[src/rtl/mem_arbiter_pkg.sv]
// Shared definitions for the fetch/data memory arbiter: FSM encoding and
// data-port command codes.
package mem_arbiter_pkg;

    typedef enum logic [1:0] {
        ST_IDLE   = 2'b00,
        ST_ACC_IF = 2'b01,
        ST_ACC_D  = 2'b10
    } state_t;

    localparam logic [1:0] RW_WRITE = 2'b01;
    localparam logic [1:0] RW_READ  = 2'b10;
    localparam logic [1:0] RW_IDLE  = 2'b11;

    function automatic logic is_data_req(input logic [1:0] rw);
        return (rw == RW_WRITE) || (rw == RW_READ);
    endfunction

endpackage

[src/rtl/mem_lane_align.sv]
// Byte-lane steering between the 32-bit data port and the word-addressed RAM,
// plus detection of write masks that would spill past the top lane.
module mem_lane_align (
    input  logic [1:0]  wr_off,
    input  logic [3:0]  sel,
    input  logic [31:0] wdata,
    input  logic [1:0]  rd_off,
    input  logic [31:0] rdata,
    output logic [3:0]  we,
    output logic [31:0] wdata_sh,
    output logic [31:0] rdata_sh,
    output logic        misaligned
);

    logic [7:0] sel_wide;

    always_comb begin
        // Widen before shifting so lanes pushed past bit 3 stay visible.
        sel_wide   = {4'b0000, sel} << wr_off;
        we         = sel_wide[3:0];
        misaligned = |sel_wide[7:4];
        wdata_sh   = wdata << {wr_off, 3'b000};
        rdata_sh   = rdata >> {rd_off, 3'b000};
    end

endmodule

[src/rtl/mem_arbiter.sv]
// Two-port arbiter in front of a single-ported word RAM: data accesses win,
// except that a waiting fetch is forced through after STARVE_MAX data grants.
module mem_arbiter
    import mem_arbiter_pkg::*;
#(
    parameter int STARVE_MAX = 4
) (
    input  logic        clk,
    input  logic        rst,
    input  logic        if_req,
    input  logic [11:0] if_addr,
    output logic [31:0] if_rdata,
    output logic        if_ready,
    input  logic [1:0]  d_rw,
    input  logic [11:0] d_addr,
    input  logic [3:0]  d_sel,
    input  logic [31:0] d_wdata,
    output logic [31:0] d_rdata,
    output logic        d_ready,
    output logic        d_err,
    output logic        ram_en,
    output logic [3:0]  ram_we,
    output logic [9:0]  ram_addr,
    output logic [31:0] ram_wdata,
    input  logic [31:0] ram_rdata,
    output logic        stall_req
);

    localparam logic [2:0] STARVE_LIM = 3'(STARVE_MAX);

    state_t      state, state_next;
    logic [2:0]  starve_cnt;
    logic        err_q;
    logic [1:0]  off_q;
    logic [31:0] if_rdata_q;
    logic [31:0] d_rdata_q;

    logic        grant_if, grant_d, err_now;
    logic        d_req, d_write;
    logic [3:0]  lane_we;
    logic [31:0] lane_wdata, lane_rdata;
    logic        misaligned;

    // Fetches are whole words; the byte offset bits carry no meaning here.
    logic        if_addr_unused;
    assign if_addr_unused = ^if_addr[1:0];

    mem_lane_align u_align (
        .wr_off     (d_addr[1:0]),
        .sel        (d_sel),
        .wdata      (d_wdata),
        .rd_off     (off_q),
        .rdata      (ram_rdata),
        .we         (lane_we),
        .wdata_sh   (lane_wdata),
        .rdata_sh   (lane_rdata),
        .misaligned (misaligned)
    );

    // A request whose error pulse is showing this cycle must not be seen again.
    assign d_req   = is_data_req(d_rw) && !err_q;
    assign d_write = (d_rw == RW_WRITE);

    always_ff @(posedge clk) begin
        // NOTE: registered state uses non-blocking assignments so every flop
        // samples pre-edge values regardless of process evaluation order.
        if (rst) begin
            state <= ST_IDLE;
        end else begin
            state <= state_next;
        end
    end

    always_comb begin
        // NOTE: every output of this block gets a default first, so no path
        // can leave one unassigned and infer a latch.
        state_next = state;
        grant_if   = 1'b0;
        grant_d    = 1'b0;
        err_now    = 1'b0;
        case (state)
            ST_IDLE: begin
                if (!rst) begin
                    if (if_req && (starve_cnt == STARVE_LIM || !d_req)) begin
                        grant_if   = 1'b1;
                        state_next = ST_ACC_IF;
                    end else if (d_req) begin
                        if (d_write && misaligned) begin
                            err_now = 1'b1;
                        end else begin
                            grant_d    = 1'b1;
                            state_next = ST_ACC_D;
                        end
                    end
                end
            end
            ST_ACC_IF: state_next = ST_IDLE;
            ST_ACC_D:  state_next = ST_IDLE;
            default:   state_next = ST_IDLE;
        endcase
    end

    always_comb begin
        ram_en    = grant_if | grant_d;
        ram_we    = '0;
        ram_addr  = '0;
        ram_wdata = '0;
        if (grant_if) begin
            ram_addr = if_addr[11:2];
        end else if (grant_d) begin
            ram_addr = d_addr[11:2];
            if (d_write) begin
                ram_we    = lane_we;
                ram_wdata = lane_wdata;
            end
        end
        // NOTE: completion strobes are masked while rst is high so an access
        // interrupted by reset never reports completion.
        if_ready  = (state == ST_ACC_IF) && !rst;
        d_ready   = ((state == ST_ACC_D) || err_q) && !rst;
        d_err     = err_q && !rst;
        if_rdata  = (state == ST_ACC_IF) ? ram_rdata  : if_rdata_q;
        d_rdata   = (state == ST_ACC_D)  ? lane_rdata : d_rdata_q;
        stall_req = is_data_req(d_rw) && !d_ready;
    end

    always_ff @(posedge clk) begin
        if (rst) begin
            starve_cnt <= '0;
            err_q      <= 1'b0;
            off_q      <= '0;
            if_rdata_q <= '0;
            d_rdata_q  <= '0;
        end else begin
            err_q <= err_now;
            if (grant_d) begin
                off_q <= d_addr[1:0];
            end
            if (state == ST_ACC_IF) begin
                if_rdata_q <= ram_rdata;
            end
            if (state == ST_ACC_D) begin
                d_rdata_q <= lane_rdata;
            end
            if (!if_req || grant_if) begin
                starve_cnt <= '0;
            end else if (grant_d && starve_cnt < STARVE_LIM) begin
                starve_cnt <= starve_cnt + 3'd1;
            end
        end
    end

endmodule

[config.mk]
export PLATFORM = ihp-sg13g2
export DESIGN_NAME = mem_arbiter
export DESIGN_NICKNAME = d
export VERILOG_FILES = /design/src/rtl/mem_arbiter_pkg.sv /design/src/rtl/mem_lane_align.sv /design/src/rtl/mem_arbiter.sv
export SDC_FILE = /design/constraint.sdc
export NUM_CORES = 1
export LEC_CHECK = 0
export BUFFER_PORTS_ARGS = -buffer_cell sg13g2_buf_2
export CAP_MARGIN = 20
export CORE_UTILIZATION = 50
export CTS_CLUSTER_SIZE = 4
export DETAILED_ROUTE_END_ITERATION = 12
export PLACE_DENSITY = 0.81
export SLEW_MARGIN = 10
export SYNTH_ARGS = -nofsm -noshare
export SYNTH_HDL_FRONTEND = slang
export SYNTH_SLANG_ARGS = --single-unit
[constraint.sdc]
create_clock -name clk -period 1.7 [get_ports clk]
set_input_delay 0.34 -clock clk [delete_from_list [all_inputs] [get_ports clk]]
set_output_delay 0.34 -clock clk [all_outputs]
set_load 0.05 [all_outputs]
[ihp-sg13g2_excerpts/config.mk]
# Excerpt of ihp-sg13g2/config.mk
# The design's config.mk overrides what is set with ?=.
export DONT_USE_CELLS += \
sg13g2_lgcp_1 \
sg13g2_sighold \
sg13g2_slgcp_1 \
sg13g2_dfrbp_2
export CORE_MARGIN ?= 17.5
export PLACE_DENSITY ?= 0.65
export MIN_ROUTING_LAYER    ?= Metal2
export MAX_ROUTING_LAYER    ?= Metal5
[ihp-sg13g2_excerpts/tech.lef]
# Excerpt of ihp-sg13g2/lef/sg13g2_tech.lef
LAYER Metal1
  TYPE ROUTING ;
  DIRECTION HORIZONTAL ;
  PITCH 0.42 ;
  WIDTH 0.16 ;
END Metal1
LAYER Metal2
  TYPE ROUTING ;
  DIRECTION VERTICAL ;
  PITCH 0.48 ;
  WIDTH 0.20 ;
END Metal2
LAYER Metal3
  TYPE ROUTING ;
  DIRECTION HORIZONTAL ;
  PITCH 0.42 ;
  WIDTH 0.20 ;
END Metal3
LAYER Metal4
  TYPE ROUTING ;
  DIRECTION VERTICAL ;
  PITCH 0.48 ;
  WIDTH 0.20 ;
END Metal4
LAYER Metal5
  TYPE ROUTING ;
  DIRECTION HORIZONTAL ;
  PITCH 0.42 ;
  WIDTH 0.20 ;
END Metal5
# Excerpt of ihp-sg13g2/lef/sg13g2_stdcell.lef
SITE CoreSite
  CLASS CORE ;
  SIZE 0.48 BY 3.78 ;
END CoreSite
[ihp-sg13g2_excerpts/setRC.tcl]
# Excerpt of ihp-sg13g2/setRC.tcl
# kohm/um and pF/um, for estimates until the routed wires are extracted.
set_layer_rc -layer Metal2 -resistance 2.53519E-03 -capacitance 1.69121E-04
set_layer_rc -layer Metal3 -resistance 1.54329E-03 -capacitance 1.82832E-04
set_layer_rc -layer Metal4 -resistance 6.31424E-04 -capacitance 1.66454E-04
set_layer_rc -layer Metal5 -resistance 6.84051E-04 -capacitance 8.57431E-05
set_wire_rc -signal -resistance 2.07259E-03 -capacitance 1.73072E-04
set_wire_rc -clock -resistance 2.48603E-03 -capacitance 1.44812E-04
[ihp-sg13g2_excerpts/cells.lib]
/* Excerpt of the cell library that the flow read, with its values unchanged. It holds, for a
   selection of cell families, the type with the most total area after synthesis (run 1). Some cells
   of the worst setup path after synthesis (run 1) are included. Some of that path's arcs have their
   delay table, in full. Further tables are examples, with their first few index points only. Other
   cells, attributes and tables are omitted. */
/* ihp-sg13g2/lib/sg13g2_stdcell_typ_1p20V_25C.lib */
library (sg13g2_stdcell_typ_1p20V_25C) {
  delay_model : table_lookup;
  capacitive_load_unit (1,pf);
  leakage_power_unit : "1pW";
  time_unit : "1ns";
  voltage_unit : "1V";
  nom_temperature : 25;
  nom_voltage : 1.2;
  operating_conditions (sg13g2_stdcell_typ_1p20V_25C) {
    process : 1;
    temperature : 25;
    voltage : 1.2;
  }
  lu_table_template (TIMING_DELAY_7x7ds1) {
    variable_1 : input_net_transition;
    variable_2 : total_output_net_capacitance;
  }
  power_lut_template (passive_POWER_7x1ds1) {
    variable_1 : input_transition_time;
  }
  cell (sg13g2_dfrbpq_1) {
    area : 48.9888;
    cell_leakage_power : 510.516;
    pin (Q) {
      direction : "output";
      function : "IQ";
    }
    pin (CLK) {
      direction : "input";
      capacitance : 0.00276968;
      internal_power () {
        rise_power (passive_POWER_7x1ds1) {
          index_1 ("0.0186, 0.0966");
          values ( \
            "0.0110468, 0.0106605" \
          );
        }
      }
    }
    pin (D) {
      direction : "input";
      capacitance : 0.00141962;
    }
    pin (RESET_B) {
      direction : "input";
      capacitance : 0.00508666;
    }
    ff (IQ,IQN) {
      clear : "RESET_B'";
      clocked_on : "CLK";
      next_state : "D";
    }
  }
  cell (sg13g2_mux2_1) {
    area : 18.144;
    cell_leakage_power : 246.339;
    pin (X) {
      direction : "output";
      function : "(!S*A0)+(S*A1)";
    }
    pin (A0) {
      direction : "input";
      capacitance : 0.00278055;
    }
    pin (A1) {
      direction : "input";
      capacitance : 0.00288461;
    }
    pin (S) {
      direction : "input";
      capacitance : 0.00505031;
    }
  }
  cell (sg13g2_nor2b_1) {
    area : 9.072;
    cell_leakage_power : 130.258;
    pin (Y) {
      direction : "output";
      function : "!(A+!B_N)";
    }
    pin (A) {
      direction : "input";
      capacitance : 0.00292348;
    }
    pin (B_N) {
      direction : "input";
      capacitance : 0.00226593;
    }
  }
  cell (sg13g2_o21ai_1) {
    area : 9.072;
    pin (Y) {
      direction : "output";
      function : "!((A1+A2)*B1)";
      timing () {
        related_pin : "A1";
        timing_sense : negative_unate;
        timing_type : combinational;
        cell_rise (TIMING_DELAY_7x7ds1) {
          index_1 ("0.0186, 0.0966, 0.174, 0.3294, 0.6408, 1.263, 2.5074");
          index_2 ("0.001, 0.0234, 0.039, 0.0648, 0.108, 0.18, 0.3");
          values ( \
            "0.0668415, 0.223627, 0.330984, 0.508018, 0.804765, 1.29807, 2.12143", \
            "0.0953483, 0.256032, 0.363672, 0.540956, 0.837477, 1.33134, 2.15476", \
            "0.113884, 0.283765, 0.391799, 0.569293, 0.86581, 1.36012, 2.18272", \
            "0.14018, 0.334521, 0.447091, 0.626565, 0.923634, 1.41808, 2.24234", \
            "0.177062, 0.419033, 0.545726, 0.737104, 1.04045, 1.5361, 2.35958", \
            "0.230108, 0.545586, 0.69841, 0.92049, 1.25197, 1.76604, 2.59242", \
            "0.311662, 0.729801, 0.929623, 1.20332, 1.59581, 2.17108, 3.04503" \
          );
        }
      }
    }
    pin (A1) {
      direction : "input";
      capacitance : 0.00337155;
    }
    pin (A2) {
      direction : "input";
      capacitance : 0.0033406;
    }
    pin (B1) {
      direction : "input";
      capacitance : 0.00320963;
    }
  }
  cell (sg13g2_or2_1) {
    area : 9.072;
    pin (X) {
      direction : "output";
      function : "(A+B)";
      timing () {
        related_pin : "A";
        timing_sense : positive_unate;
        timing_type : combinational;
        cell_fall (TIMING_DELAY_7x7ds1) {
          index_1 ("0.0186, 0.0966, 0.174, 0.3294, 0.6408, 1.263, 2.5074");
          index_2 ("0.001, 0.0234, 0.039, 0.0648, 0.108, 0.18, 0.3");
          values ( \
            "0.0927283, 0.157376, 0.193404, 0.251186, 0.347438, 0.507274, 0.773598", \
            "0.122088, 0.187558, 0.223618, 0.281505, 0.377676, 0.537585, 0.803749", \
            "0.142595, 0.209748, 0.246085, 0.304107, 0.400403, 0.56034, 0.826462", \
            "0.172335, 0.242905, 0.279786, 0.338107, 0.434607, 0.594686, 0.861024", \
            "0.213307, 0.291009, 0.328787, 0.387454, 0.484162, 0.64445, 0.910705", \
            "0.26711, 0.357022, 0.396859, 0.456482, 0.553222, 0.713341, 0.979829", \
            "0.336375, 0.446058, 0.490839, 0.553883, 0.653295, 0.813734, 1.08136" \
          );
        }
      }
    }
    pin (A) {
      direction : "input";
      capacitance : 0.00246875;
    }
    pin (B) {
      direction : "input";
      capacitance : 0.00229712;
    }
  }
}
---- Yosys cells after proc, flatten, opt, wreduce, memory -nomap -nowiden ----
Index checks and enable logic that the tools add are counted.
storage, ports and cells
  bits in registers ....................... 72
  ROM bits ................................ 0
  bits in writable memories ............... 0
  input bits .............................. 97
  output and inout port bits .............. 115
  word-level logic and storage cells ...... 70
  bits in latches ......................... 0
  memories ................................ 0
cells by class
  add/subtract/negate cells ............... 1
  order comparisons ....................... 1
  shift-type cells ........................ 3
  div/mod/pow operators ................... 0
  bitwise logic cells ..................... 4
  reductions and logical operators ........ 26
  eq/ne operators ......................... 6
  multiplexer cells ....................... 22
  multiply operators ...................... 0
operators with widths
  kind                   count
  $mux W32               5
  $shl A32 B5 Y32        1
  $shr A32 B5 Y32        1
  $mux W10               2
  $mux W1                12
  $mux W4                3
  $logic_and A1 B1 Y1    8
  $reduce_or A4 Y1       2
  $shl A4 B2 Y8          1
  $logic_not A1 Y1       5
  $eq A2 B1 Y1 const B   2
  $eq A2 B2 Y1 const B   2
  $logic_or A1 B1 Y1     4
  $reduce_and A2 Y1      2
  $reduce_or A2 Y1       2
  $add A3 B1 Y3 const B  1
  $eq A3 B3 Y1 const B   1
  $lt A3 B3 Y1 const B   1
  $not A1 Y1             3
  $reduce_or A3 Y1       1
  $logic_not A2 Y1       1
  $ne A2 B2 Y1 const B   1
  $reduce_bool A2 Y1     1
  $or A1 B1 Y1           1

---- Longest topological paths before layout ----
Gate-level depths: netlist (run 1).
  depth in word-level cells ............... 11
  gate-level depth with buffers ........... 8
  mapped depth without buffers ............ 5

---- By module ----
A second synthesis (run 1) with hierarchy kept.
unflattened totals
  cells, all modules ...................... 498
  area, all modules ....................... 8787.1 um^2
by module, submodules not included
  module          area an instance (um^2)  seq. area each (um^2)  cells each  times used
  mem_arbiter     6459.2                   3527.2                 332         1
  mem_lane_align  2327.9                   0.0                    166         1

---- Worst setup path before layout (run 1) ----
Ideal clock, no wire load.
  path kind ............................... input port to output port
  start point ............................. input port d_rw[1]
  end point ............................... output port ram_wdata[24]
  required time ........................... 1.360 ns
  stages .................................. 6
  data arrival time ....................... 1.454 ns
  slack ................................... -0.094 ns
  buffers on the path ..................... 1
  path through ............................ nand2b_2 > a221oi_1 > nand3_1 > or2_1 > buf_4 > o21ai_1
on the way
  cells in the longest elaborated chain, start to end .. 11
  elaborated cells between the ends (all ways) .. 19
  those cells by class .................... eq/ne: 2; mux: 11; reduce/logical: 6
ends and longest elaborated chain
  element                                              line                                      text
  start, declared                                      mem_arbiter.sv:14                         input logic [1:0] d_rw,
  $eq A2 B1 Y1 / $eq A2 B2 Y1 (equally long branches)  mem_arbiter_pkg.sv:16, mem_arbiter.sv:62
  $logic_or A1 B1 Y1                                   mem_arbiter_pkg.sv:16                     return (rw == RW_WRITE) || (rw == RW_READ);
  $logic_and A1 B1 Y1                                  mem_arbiter.sv:61                         assign d_req = is_data_req(d_rw) && !err_q;
  $logic_not A1 Y1                                     mem_arbiter.sv:84                         if (if_req && (starve_cnt == STARVE_LIM || !d_req)) begin
  $logic_or A1 B1 Y1                                   mem_arbiter.sv:84
  $logic_and A1 B1 Y1                                  mem_arbiter.sv:84
  $mux W1                                              mem_arbiter.sv:84
  $mux W1                                              mem_arbiter.sv:83                         if (!rst) begin
  $mux W1                                              mem_arbiter.sv:81                         case (state)
  $mux W32                                             mem_arbiter.sv:110                        end else if (grant_d) begin
  $mux W32 (*)                                         mem_arbiter.sv:108                        if (grant_if) begin
  end, declared                                        mem_arbiter.sv:24                         output logic [31:0] ram_wdata,
Every way passes the cells marked *; elsewhere a longest branch is shown, timed or not.

---- Worst setup path in the final report (run 1) ----
  start point ............................. register starve_cnt[0]
  end point ............................... output port ram_wdata[26]
on the way
  cells in the longest elaborated chain, start to end .. 8
  elaborated cells between the ends (all ways) .. 11
  those cells by class .................... eq/ne: 1; mux: 8; reduce/logical: 2
ends and longest elaborated chain
  element                  line                text
  start, declared          mem_arbiter.sv:32   logic [2:0] starve_cnt;
  start signal, assigned   mem_arbiter.sv:148  starve_cnt <= starve_cnt + 3'd1;
  $eq A3 B3 Y1 (*)         mem_arbiter.sv:84
  $logic_or A1 B1 Y1 (*)   mem_arbiter.sv:84
  $logic_and A1 B1 Y1 (*)  mem_arbiter.sv:84
  $mux W1                  mem_arbiter.sv:84
  $mux W1                  mem_arbiter.sv:83
  $mux W1                  mem_arbiter.sv:81
  $mux W32                 mem_arbiter.sv:110
  $mux W32 (*)             mem_arbiter.sv:108
Marked as above.

---- Cells and area after synthesis (run 1), for the excerpt's cell types ----
cells by type
  cell              count  total area (um^2)
  dfrbpq_1          72     3527.2
  mux2_1            57     1034.2
  nor2b_1           66     598.8
  o21ai_1           37     335.7
  or2_1             3      27.2
  other types (28)  267    2549.7
  total             502    8072.8

---- Slew, load and delay along the worst setup path after synthesis (run 1) ----
Ideal clock, no wire load.
start of the path
  path kind ............................... input port to output port
  input arrival ........................... 0.3400 ns
arc by arc
  cell      arc       edge in and out  slew at the input (ns)  output load (pF)  arc delay (ns)  output arrival (ns)
  nand2b_2  A_N to Y  fall to fall     0.0000                  0.0057            0.0859          0.4259
  a221oi_1  B2 to Y   fall to rise     0.0333                  0.0117            0.2084          0.6343
  nand3_1   C to Y    rise to fall     0.2138                  0.0114            0.1784          0.8127
  or2_1     A to X    fall to fall     0.1307                  0.0036            0.1386          0.9514
  buf_4     A to X    fall to fall     0.0312                  0.0293            0.0881          1.0395
  o21ai_1   A1 to Y   fall to rise     0.0373                  0.0500            0.4143          1.4538
at the end point
  data arrival time ....................... 1.4538 ns
  required time ........................... 1.3600 ns
  slack ................................... -0.0938 ns

==> results of run 1 <==
## per-layer routing
metal	vias up	GRT usage	routed length [µm]
Metal1	2485	-	-
Metal2	2429	0.3385	13980
Metal5	-	0	0
Metal4	0	0.008972	1770
Metal3	283	0.1709	9925
## kinds of logic after synthesis
| group | Yosys count | share of synthesized area |
|---|---|---|
| simple gates | 192 | 0.2128 |
| other cells | 1 | 0.0008990 |
| flops | 72 | 0.4369 |
| mux | 57 | 0.1281 |
| compound gates | 114 | 0.1423 |
| buf+inv | 63 | 0.07350 |
| xor+xnor | 3 | 0.005394 |
## power by group
group          switching [µW]  internal [µW]  total [µW]
Clock                     475            723        1200
Combinational             699            517        1220
Sequential               20.5           2400        2420
## final cells by class
cell class,instances,area (µm²)
Sequential cell,72,3540
Timing Repair Buffer,349,4026
Inverter,24,152.4
Tie cell,72,522.5
Clock buffer,17,391.9
Clock inverter,8,43.55
Fill cell,569,3146
Multi-Input combinational cell,366,3984
## through the flow
step | setup TNS, ns | power (µW) | hold slack [ns] | utilization
detailed placement | -0.6970 | 3425 | 0.3250 | 0.6716
global placement | -0.1098 | 3406 | 0.3059 | 0.6716
floorplan | -0.6023 | 3092 | 0.2839 | -
CTS | -4.403 | 4701 | 0.2266 | 0.7606
global route | -11.84 | 5001 | 0.2231 | 0.8010
finish | -5.970 | 4837 | 0.2384 | 0.8010
## cells in the final DEF (no fill, tap or decap), types with 2 or more instances in the layout
cell and count:
sg13g2_mux2_1 55, sg13g2_or2_1 2, sg13g2_buf_8 76, sg13g2_tiehi 72, sg13g2_nor3_2 4, sg13g2_nand2b_1 4, sg13g2_nor2_2 11, sg13g2_buf_1 96
sg13g2_nand2_1 37, sg13g2_dfrbpq_1 65, sg13g2_a21oi_2 3, sg13g2_nor2b_1 63, sg13g2_a21o_1 10, sg13g2_mux2_2 2, sg13g2_a21oi_1 27, sg13g2_inv_1 26
sg13g2_buf_4 31, sg13g2_nor3_1 3, sg13g2_nor2_1 24, sg13g2_dfrbpq_2 7, sg13g2_xnor2_1 3, sg13g2_buf_2 163, sg13g2_inv_2 5, sg13g2_a221oi_1 2
sg13g2_a22oi_1 35, sg13g2_nand2b_2 3, sg13g2_o21ai_1 37, sg13g2_or3_1 2, sg13g2_nor2b_2 3, sg13g2_and2_1 28, sg13g2_nand3_1 3
## critical path, cell delays in order (launching register included)
cell	delay (ns)
sg13g2_dfrbpq_2	0.20
sg13g2_nor2_2	0.05
sg13g2_a221oi_1	0.20
sg13g2_buf_2	0.13
sg13g2_and4_2	0.24
sg13g2_buf_1	0.11
sg13g2_nand2_1	0.07
sg13g2_o21ai_1	0.07
sg13g2_buf_4	0.17
## worst min-delay path by stage
stage,startpoint,end,cells past startpoint
3_5_place_dp,starve_cnt[2]$_SDFFE_PP0P_,starve_cnt[2]$_SDFFE_PP0P_,2
2_1_floorplan,starve_cnt[2]$_SDFFE_PP0P_,starve_cnt[2]$_SDFFE_PP0P_,2
3_3_place_gp,starve_cnt[2]$_SDFFE_PP0P_,starve_cnt[2]$_SDFFE_PP0P_,2
6_report,d_addr[1],off_q[1]$_SDFFE_PP0P_,3
4_1_cts,d_addr[1],off_q[1]$_SDFFE_PP0P_,3
5_1_grt,d_addr[1],off_q[1]$_SDFFE_PP0P_,3
## flip-flops by register name, indices dropped and copies added (netlist names)
register,count
if_rdata_q,32
starve_cnt,3
d_rdata_q,32
off_q,2
state,2
err_q,1
## repair_timing
| item | in CTS | in global routing |
|---|---|---|
| endpoints found under the hold margin | 0 | 0 |
| endpoints found under the setup margin | 93 | 87 |
| setup buffers | 35 | 37 |
| resized for setup | 112 | 69 |
| pin swaps | 45 | 33 |
==> summary by stage, run 1 <==
Outcome
The run finished, with violations left. The checks that failed: fanout limit, setup timing.

Timing
On the final layout, the worst clock skew is 0.004401 ns. The post-route clock period utilization is 1.120. The slew at the pin closest to its max-slew limit is 0.2132 ns. In this run the tightest slew margin relative to its limit is 0.9150. The worst path in the final design needs a cycle of 1.904 ns, including I/O delays and setup. The final number of max-transition violations is 0. Once routing completed, OpenROAD measured the worst setup slack at -0.2045 ns. The final hold violation count is 0. The peak clock frequency supported by timing is 525.1 MHz. The max-fanout violation count came to 1. Setup repair after global routing could not meet its margin everywhere. Setup violations remaining at the end of the flow were counted as 46.

Logic synthesis
The dominant synthesized flop cell is sg13g2_dfrbpq_1. By area the synthesized netlist is led by sg13g2_dfrbpq_1 44%, sg13g2_mux2_1 13%, sg13g2_nor2b_1 7.4%. After synthesis, the most frequently instantiated cells are 72 x sg13g2_dfrbpq_1, 66 x sg13g2_nor2b_1, 57 x sg13g2_mux2_1. The part of the Yosys area used for sequential elements is 0.4369. The synthesized netlist contains 33 unique library cells. The area share of the largest cell type after synthesis is 0.4369.

The synthesized design contains 72 register bits. The cell with the most instances after synthesis is sg13g2_dfrbpq_1. The biggest area contributor in the post-synthesis netlist is sg13g2_dfrbpq_1. The post-synthesis area per instance is 16.08 µm². The synthesized instance count is 502. In this run the cell area of the synthesized design comes to 0.008074 mm². The total number of yosys warnings is 1.

CTS
TritonCTS created 17 clock buffers. The level count of the clock H-tree is 4. The number of buffers inserted by hold repair at cts is 0. The number of buffers between clock root and the deepest sink is 2. The clock latency on the worst-skew pair is 0.33 ns. Counting every sink on the clock net gives 72. Clock tree synthesis selected as its root buffer the cell sg13g2_buf_4. The CTS tree is built. Clock-pin slew was measured on the worst setup and hold paths at 0.03 ns.

Global route
Entering global routing, the biggest net connects 17 pins. The first global-routing pass estimated 36.58 mm of wire. The global route total overflow is 0. The number of global-route vias before repair came to 4,985. Across every metal layer, demand over resource in global routing totals 0.1244. The initial antenna violation count was 0.

Cells and area
After the flow finishes, the layout carries non-filler instances totaling 908. The synthesis-to-layout area growth is 56.81%. The number of nets at the end of the flow is 999. 0 antenna diodes ended up in the layout.

In the final layout, the share of cells above drive strength 1 is 0.3436. The finished cells cover 0.01266 mm².

Floorplanning
The die extent in y is 162.1 µm. The die covers 0.02627 mm². The die boundary width is 162.1 µm. The core area is 0.01581 mm².

The boundary pin count is 212. Across the placement rows, the number of tap cells is 0. The cell row count is 33. The starting utilization of the core area is 0.5108.

Power
The analysis attributes to cell leakage a power of 0.3336 µW. The power density normalized to cell area is 382.0 mW/mm². The highest ir drop seen on vdd is 6.728 mV.

Drt
The detailed router placed 5,197 vias in this run. The detailed-routing iteration count for the pre-antenna-repair pass is 5. In this run, the number of DRC markers left after iteration 0 of detailed routing was 466. The remaining antenna violation count after routing is 0. The final layout contains routed wiring with a total length of 25.67 mm. The final routed DRC violation total is 0.

In the routed layout, each cell is associated on average with a via count of 5.724. The average wire per standard cell is 28.27 µm.

Setup path
The worst setup path is launched from a flop. The sort of element at the end of the critical path is a primary output. The last element of the critical path is ram_wdata[26].

In this run the worst path has a maximum fanout of 3. The setup path with the least slack is of type reg -> out. The start of the worst register-to-register path is off_q[0]$_SDFFE_PP0P_. The worst flop-to-flop path endpoint is d_rdata_q[5]$_SDFF_PP0_.

At the worst endpoint, the required time is 1.36 ns. The launching instance or port of the critical path is starve_cnt[0]$_SDFFE_PP0P_. The slack of the worst reg-to-reg path is 0.05 ns. For the worst setup path, the data arrival time is 1.56 ns. The worst register-to-register path has a depth of 16.

Placement
After detailed placement, the total cell area comes to 0.01062 mm². The last weighted congestion value of the routability-driven placer is 0.6194. The half-perimeter wire length after detailed placement is 18.32 mm. The post-placement setup slack is -0.04495 ns. The placed cell count is 813.

Buffers placed on the I/O ports in this run total 209.

Run
Max-cap violations in this run came to 0.

Worst hold path
In this run the worst hold path is classified as in -> reg.
Power figures use the tool's default switching activity.
==> run 2, diff against run 1 <==
Settings changed: CELL_PAD_IN_SITES_DETAIL_PLACEMENT set to 2, CELL_PAD_IN_SITES_GLOBAL_PLACEMENT set to 2, CORE_UTILIZATION 50 to 30, PLACE_DENSITY 0.81 to 0.8.
==> run 2 against run 1 <==
Compared with the run above:
- the run still ends with fanout limit, setup timing unresolved
- sequential share of layout area hardly changed
- power is 16% higher
- register-to-register slack better by 0.35 ns
- critical path depth stayed put
- clock skew is 0.00065 ns lower
- worst hold slack better by 0.046 ns
- first-iteration DRC count is 45% lower
- clock-buffer cell count stayed put
- clock power is 70% higher
- critical endpoint is now ram_wdata[16]
- largest power group unchanged
==> summary by stage, run 2 (synthesis results as in run 1) <==
Drt
The detailed-routed wire length on Metal4 is 678 µm (-62%). The final routed DRC violation total is 0 (unchanged). The Metal2 wire length is 16.43 mm (+18%). The detailed-route vias per instance is 5.554 (-3.0%).

The starting DRC count in detailed routing is 256 (-45%). The Metal3 layer wire length in the routed design was 13.26 mm (+34%). The detailed-routing iteration count for the pre-antenna-repair pass is 4 (-1).

The total detailed-routing wirelength is 30.37 mm (+18%). The total vias in the final route is 4,832 (-7.0%). The average wire per standard cell is 34.91 µm (+23%).

The remaining antenna violation count after routing is 0 (unchanged).

Setup path
The logic depth of the worst register-to-register path was 8 (-8). The type of the worst setup path is reg -> out. Among the stages of the critical path, the cell type that occurs most often is sg13g2_buf_8. The last element of the critical path is ram_wdata[16]. The cell at the slowest stage of the critical path is sg13g2_dfrbpq_2. The start of the worst register-to-register path is state[0]$_SDFFE_PP0P_. Walking the worst path, the cells encountered are nor2_2 -> a221oi_1 -> nand3_1 -> buf_4 -> nor3_2 -> buf_8 -> a21o_1 -> buf_8. The largest incremental delay on the critical path is 0.20 ns (-0.04 ns). The element type at the critical path start is a flop. The data arrival time of the worst path was 1.53 ns (-0.03 ns). The worst flop-to-flop path endpoint is d_rdata_q[15]$_SDFF_PP0_. The maximum net fanout on the critical path is 8 (+5).

The launching instance or port of the critical path is starve_cnt[1]$_SDFFE_PP0P_. The slack of the worst reg-to-reg path is 0.40 ns (+0.35 ns). The critical path required time came to 1.36 ns (about the same). STA classifies the critical path endpoint as a primary output.

Power
The part of the power in the clock network came to 0.362 (+0.114). The highest ir drop seen on vdd is 7.328 mV (+8.9%). The logic gate share of total power is 0.206 (-0.045). The switching share of power came to 0.2375 (-0.009370). The sequential share of power is 0.432 (-0.069).

The cell-internal power came to 4286 µW (+18%). The standby leakage power was 0.9602 µW (+190%). The net switching power figure came to 1335 µW (+12%). The power consumption was 5622 µW (+16%). The power density normalized to cell area is 444.6 mW/mm² (+16%).

Timing
The final number of max-transition violations is 0 (unchanged). The count of endpoints failing setup in the final report is 46 (unchanged). The peak clock frequency supported by timing is 533.4 MHz (+1.6%).

The worst slew slack as a fraction of its limit is 0.9172 (+0.002259). Setup repair after global routing could not meet its margin everywhere. The clock period minus final worst setup slack was 1.875 ns (-0.02987 ns).

The setup slack after layout is -0.1746 ns (+0.02987 ns). The final hold violation count is 0 (unchanged). The slew at the pin closest to its max-slew limit is 0.2075 ns (-0.005664 ns). The max-fanout violation count was 1 (unchanged). The largest clock skew in the final design is 0.003752 ns (-0.0006485 ns). The post-route clock period utilization came to 1.103 (-0.01757).

CTS
The number of clock sinks seen by CTS is 72 (unchanged). The clock latency on the worst-skew pair came to 0.30 ns (-0.03 ns). The number of clock buffers inserted by TritonCTS came to 17 (unchanged).

The number of buffers between clock root and the deepest sink came to 2 (unchanged). The clock-pin slew of the registers on the worst-case setup and hold paths is 0.03 ns (about the same). The level count of the clock H-tree is 4 (unchanged). In this run the clock root is driven by a sg13g2_buf_8. TritonCTS built the clock tree.

Floorplanning
The core area is 0.02660 mm² (+68%). The starting utilization of the core area is 0.3035 (-0.2073). The area of the die was 0.03962 mm² (+51%). The die extent in y was 199.1 µm (+23%). The boundary pin count is 212 (unchanged). The cell row count was 43 (+30%).

The well-tap cell count was 0 (unchanged). The die boundary width came to 199.1 µm (+23%).

Outcome
The flow ran to the end, but the final reports show violations. The checks that failed: fanout limit, setup timing.

Cells and area
The largest registers in the layout are d_rdata_q x32, if_rdata_q x32, starve_cnt x3. The proportion of layout cells with a drive suffix above 1 is 0.3575 (+0.01386). The library cell used most frequently in the layout, excluding fill and tap cells, is sg13g2_buf_2.

The synthesis-to-layout area growth is 56.63%. The filler-free cell count of the finished design is 870 (-4.2%). The number of diodes is 0 (unchanged). The number of fill cells in the layout is 1,742 (+210%). In the layout the commonest cells are 158 x sg13g2_buf_2, 72 x sg13g2_tiehi, 66 x sg13g2_nor2b_1, 66 x sg13g2_dfrbpq_1, 63 x sg13g2_buf_1. The number of nets at the end of the flow was 961 (-3.8%).

Global route
The global route total overflow is 0 (unchanged). The number of global-route vias before repair is 5,334 (+7.0%). The initial antenna violation count is 0 (unchanged).

The wire length of the first global-routing pass was 43.47 mm (+19%). The total routing resource utilization after global routing was 0.1004 (-0.02405). The maximum number of pins on one net before global-route repair came to 17 (unchanged).

Placement
The quantity of I/O buffers inserted on ports was 209 (unchanged). The last weighted congestion value of the routability-driven placer came to 0.6458 (+4.3%). The half-perimeter wire length after detailed placement is 22.69 mm (+24%).

The placed cell count is 812 (-0.12%).

Run
The count of maximum capacitance violations is 0 (unchanged).

Worst hold path
The worst min-delay path class is in -> reg.
==> run 2: cell types whose count changed in the layout (fill, tap and decap cells not counted), moves of 5 or more <==
cell / previous run / this run
sg13g2_buf_4: 31 / 42
sg13g2_buf_8: 76 / 49
sg13g2_buf_1: 96 / 63
sg13g2_nand2_1: 37 / 29
sg13g2_nand2_2: 0 / 8
sg13g2_buf_2: 163 / 158
sg13g2_buf_16: 0 / 16
==> run 2: metal layers <==
layer	global-route usage	share of wire	up-vias
Metal4	0.003357	0.022	0
Metal2	0.2537	0.54	2342
Metal5	0	0	-
Metal1	-	-	2414
Metal3	0.1550	0.44	76
==> run 2: worst max-delay path: cells and delay by family, from the launching register on <==
kind / cells / cell delay, ns
AOI/OAI and AO/OA: 2 / 0.34
buffers and inverters: 3 / 0.36
DFF: 1 / 0.20
and+or+nand+nor: 3 / 0.34
==> run 2: worst min-delay path by stage <==
stage	from	to	depth (start not counted)
final	rst	off_q[1]$_SDFFE_PP0P_	3
after global routing	rst	off_q[1]$_SDFFE_PP0P_	3
after CTS	rst	off_q[1]$_SDFFE_PP0P_	3
after detailed placement	starve_cnt[2]$_SDFFE_PP0P_	starve_cnt[2]$_SDFFE_PP0P_	2
after global placement	starve_cnt[2]$_SDFFE_PP0P_	starve_cnt[2]$_SDFFE_PP0P_	2
after floorplan	starve_cnt[2]$_SDFFE_PP0P_	starve_cnt[2]$_SDFFE_PP0P_	2
==> run 2: area by class of cell <==
type                       count  area (µm²)  share of cell area
clock inverter                 8       43.55            0.003443
timing repair buffer         311        3632              0.2872
sequential                    72        3538              0.2798
tie                           72       522.5             0.04132
inverter                      24       156.0             0.01234
multi-input combinational    366        4004              0.3166
clock buffer                  17       749.3             0.05925
==> run 2: stage by stage <==
| step | instance area (µm²) | utilization | TNS, ns | hold WS [ns] | worst slack [ns] |
|---|---|---|---|---|---|
| final | 12650 | 0.4753 | -4.364 | 0.2843 | -0.1746 |
| after global placement | 10660 | 0.4007 | -1.729 | 0.3155 | -0.09116 |
| after detailed placement | 10660 | 0.4007 | -3.757 | 0.3291 | -0.1380 |
| after floorplan | 8589 | - | -0.6023 | 0.2839 | -0.06693 |
| after CTS | 12370 | 0.4648 | -5.720 | 0.2749 | -0.2148 |
| after global routing | 12650 | 0.4753 | -9.625 | 0.2986 | -0.2707 |
==> run 2: what timing repair did <==
action,CTS,global route
endpoints found under the setup margin,77,106
pin swaps,39,20
gates resized for setup,119,41
setup buffers,20,14
hold buffers,0,0
==> run 2: power by group through the flow <==
| stage | Clock, µW | Combinational, µW | Sequential (µW) |
|---|---|---|---|
| final | 2040 | 1160 | 2430 |
| after global routing | 2140 | 1230 | 2430 |
| after CTS | 2060 | 1100 | 2430 |
| after detailed placement | 0 | 1010 | 2450 |
| after global placement | 0 | 991 | 2440 |
| after floorplan | 0 | 657 | 2430 |
==> run 3, diff against run 2 <==
Settings changed: CORE_UTILIZATION 30 to 33, PLACE_DENSITY 0.8 to 0.87.
Clock period 1.7 ns to 2.4 ns, I/O delays scaled along.
==> run 3 against run 2 <==
Compared with the run above:
- the flow finishes with violations (fanout limit)
- global-route usage shrank 0.41 points
- non-clock buffer count shrank 50
- die area shrank 7.5%
- register-to-register slack gained 0.67 ns
- utilization shrank 0.92 points
- power shrank 31%
- combinational power shrank 39%
- critical path depth is the same
- critical endpoint is now ram_wdata[24]
- clock power shrank 29%
==> summary by stage, run 3 (synthesis results as in run 1) <==
Outcome
The flow ran to the end, but the final reports show violations. The final reports fail on fanout limit.

Timing
The worst slew slack as a fraction of its limit is 0.8717 (-0.04554). The peak clock frequency supported by timing is 453.4 MHz. The count of endpoints failing setup in the final report was 0 (-100%). Dividing the final minimum period by the clock period gives 0.9191.

The slew at the pin closest to its max-slew limit came to 0.3217 ns (+0.1142 ns). The final number of max-transition violations was 0 (unchanged). The final hold violation count came to 0 (unchanged).

The setup slack after layout is 0.1943 ns (+0.3689 ns). The largest clock skew in the final design is 0.01107 ns (+0.007314 ns). Setup repair after global routing left no endpoint under its margin. The max-fanout violation count is 1 (unchanged). Subtracting the final worst setup slack from the clock period gives 2.206 ns. The total negative slack for setup checks came to 0 ns (+4.364 ns).

Placement
The quantity of I/O buffers inserted on ports is 209 (unchanged). The last weighted congestion value of the routability-driven placer was 0.6007 (-7.0%). The placed cell count was 793 (-2.3%).

The post-placement setup slack came to 0.1264 ns (+0.2644 ns). The half-perimeter wire length after detailed placement is 22.17 mm (-2.3%). The post-place instance area is 0.01045 mm² (-2.0%).

Drt
The detailed-routing iteration count for the pre-antenna-repair pass is 4 (unchanged). The final routed DRC violation total is 0 (unchanged). The starting DRC count in detailed routing came to 277 (+8.2%). The remaining antenna violation count after routing is 0 (unchanged). The total detailed-routing wirelength is 26.52 mm (-13%).

The total vias in the final route is 4,547 (-5.9%). The detailed-route vias per instance came to 5.545 (-0.16%). The average wire per standard cell came to 32.35 µm (-7.3%).

Floorplanning
The core area came to 0.02418 mm² (-9.1%). The die extent in y is 191.4 µm (-3.8%). The boundary pin count is 212 (unchanged).

The well-tap cell count is 0 (unchanged). The cell row count is 41 (-4.7%). The starting utilization of the core area is 0.3340 (+0.03047).

The die boundary width is 191.4 µm (-3.8%). The area of the die is 0.03664 mm² (-7.5%).

Cells and area
The final design instance area without fill is 0.01127 mm² (-11%). The number of diodes is 0 (unchanged). The number of nets at the end of the flow came to 911 (-5.2%).

The largest registers in the layout are d_rdata_q x32, if_rdata_q x32, starve_cnt x3. The filler-free cell count of the finished design is 820 (-5.7%). The most common library cell in the layout ignoring fill and taps is sg13g2_buf_2. The proportion of layout cells with a drive suffix above 1 is 0.3085 (-0.04893). The synthesis-to-layout area growth is 39.57%.

The top cell types in the final layout, fill and taps aside, are 213 x sg13g2_buf_2, 72 x sg13g2_dfrbpq_1, 72 x sg13g2_tiehi.

Run
The count of maximum capacitance violations is 0 (unchanged).

CTS
The clock tree root buffer cell is sg13g2_buf_8. The number of gates given a new drive strength after cts is 0 (-100%). The setup fix buffers added after clock tree synthesis is 0 (-100%). The clock latency on the worst-skew pair was 0.30 ns (about the same).

TritonCTS built the clock tree. The number of buffers between clock root and the deepest sink is 2 (unchanged). The number of buffers inserted by hold repair at cts is 0 (unchanged). The level count of the clock H-tree is 4 (unchanged). The clock-pin slew of the registers on the worst-case setup and hold paths is 0.03 ns (about the same).

The number of clock buffers inserted by TritonCTS is 17 (unchanged). The number of clock sinks seen by CTS is 72 (unchanged).

Global route
The initial antenna violation count is 0 (unchanged). The global route total overflow was 0 (unchanged). The maximum number of pins on one net before global-route repair came to 17 (unchanged). The number of global-route vias before repair came to 5,013 (-6.0%). The total routing resource utilization after global routing is 0.09627 (-0.004127).

The wire length of the first global-routing pass is 39.04 mm (-10%).

Power
The highest ir drop seen on vdd is 16.19 mV (+120%). The power density normalized to cell area is 342.9 mW/mm² (-23%). The standby leakage power is 0.8592 µW (-11%). The power consumption is 3864 µW (-31%).

Worst hold path
The worst hold path belongs to the class reg -> reg.

Setup path
The element type at the critical path start is a primary input. The type of the worst setup path is in -> out. STA classifies the critical path endpoint as a primary output.

The maximum net fanout on the critical path is 5 (-3). The critical path required time is 1.92 ns (+0.56 ns). The slack of the worst reg-to-reg path is 1.07 ns (+0.67 ns). The data arrival time of the worst path is 1.73 ns (+0.20 ns).
## run 3: critical path, stage by stage
cell             delay, ns
sg13g2_buf_2          0.07
sg13g2_and2_1         0.11
sg13g2_a221oi_1       0.19
sg13g2_nand3_1        0.21
sg13g2_or2_1          0.23
sg13g2_buf_2          0.15
sg13g2_o21ai_1        0.11
sg13g2_buf_2          0.17
## run 3: cell type report
type                    instances  area (µm²)
clock buffers                  17       749.3
clock inverters                 8       43.55
fillers                      1610       12910
inverters                      24       143.3
multi-input cells             366        3946
flip-flops and latches         72        3527
tie cells                      72       522.5
repair buffers                261        2337
## run 3: through the flow
stage               utilization  hold WS, ns
floorplan                     -       0.2839
global placement         0.4320       0.3081
detailed placement       0.4320       0.3308
CTS                      0.4648       0.3387
global route             0.4661       0.3591
finish                   0.4661       0.3327
## run 3: worst paths after layout
kind,startpoint,to,depth (start not counted)
max reg2reg,off_q[1]$_SDFFE_PP0P_,d_rdata_q[4]$_SDFF_PP0_,7
max,if_req,ram_wdata[24],8
min,starve_cnt[2]$_SDFFE_PP0P_,starve_cnt[2]$_SDFFE_PP0P_,2
min reg2reg,starve_cnt[2]$_SDFFE_PP0P_,starve_cnt[2]$_SDFFE_PP0P_,2
## run 3: metal layers
layer	share of wire	vias up	wire, µm	GRT usage
Metal4	0.016	0	419	0
Metal5	0	-	0	0
Metal2	0.59	2174	15550	0.2630
Metal3	0.40	62	10560	0.1360
Metal1	-	2311	-	-
## run 3: report_power, final
group	internal, µW	switching [µW]	total, µW
logic	247	460	707
registers	1700	15.2	1720
clock network	1010	432	1440
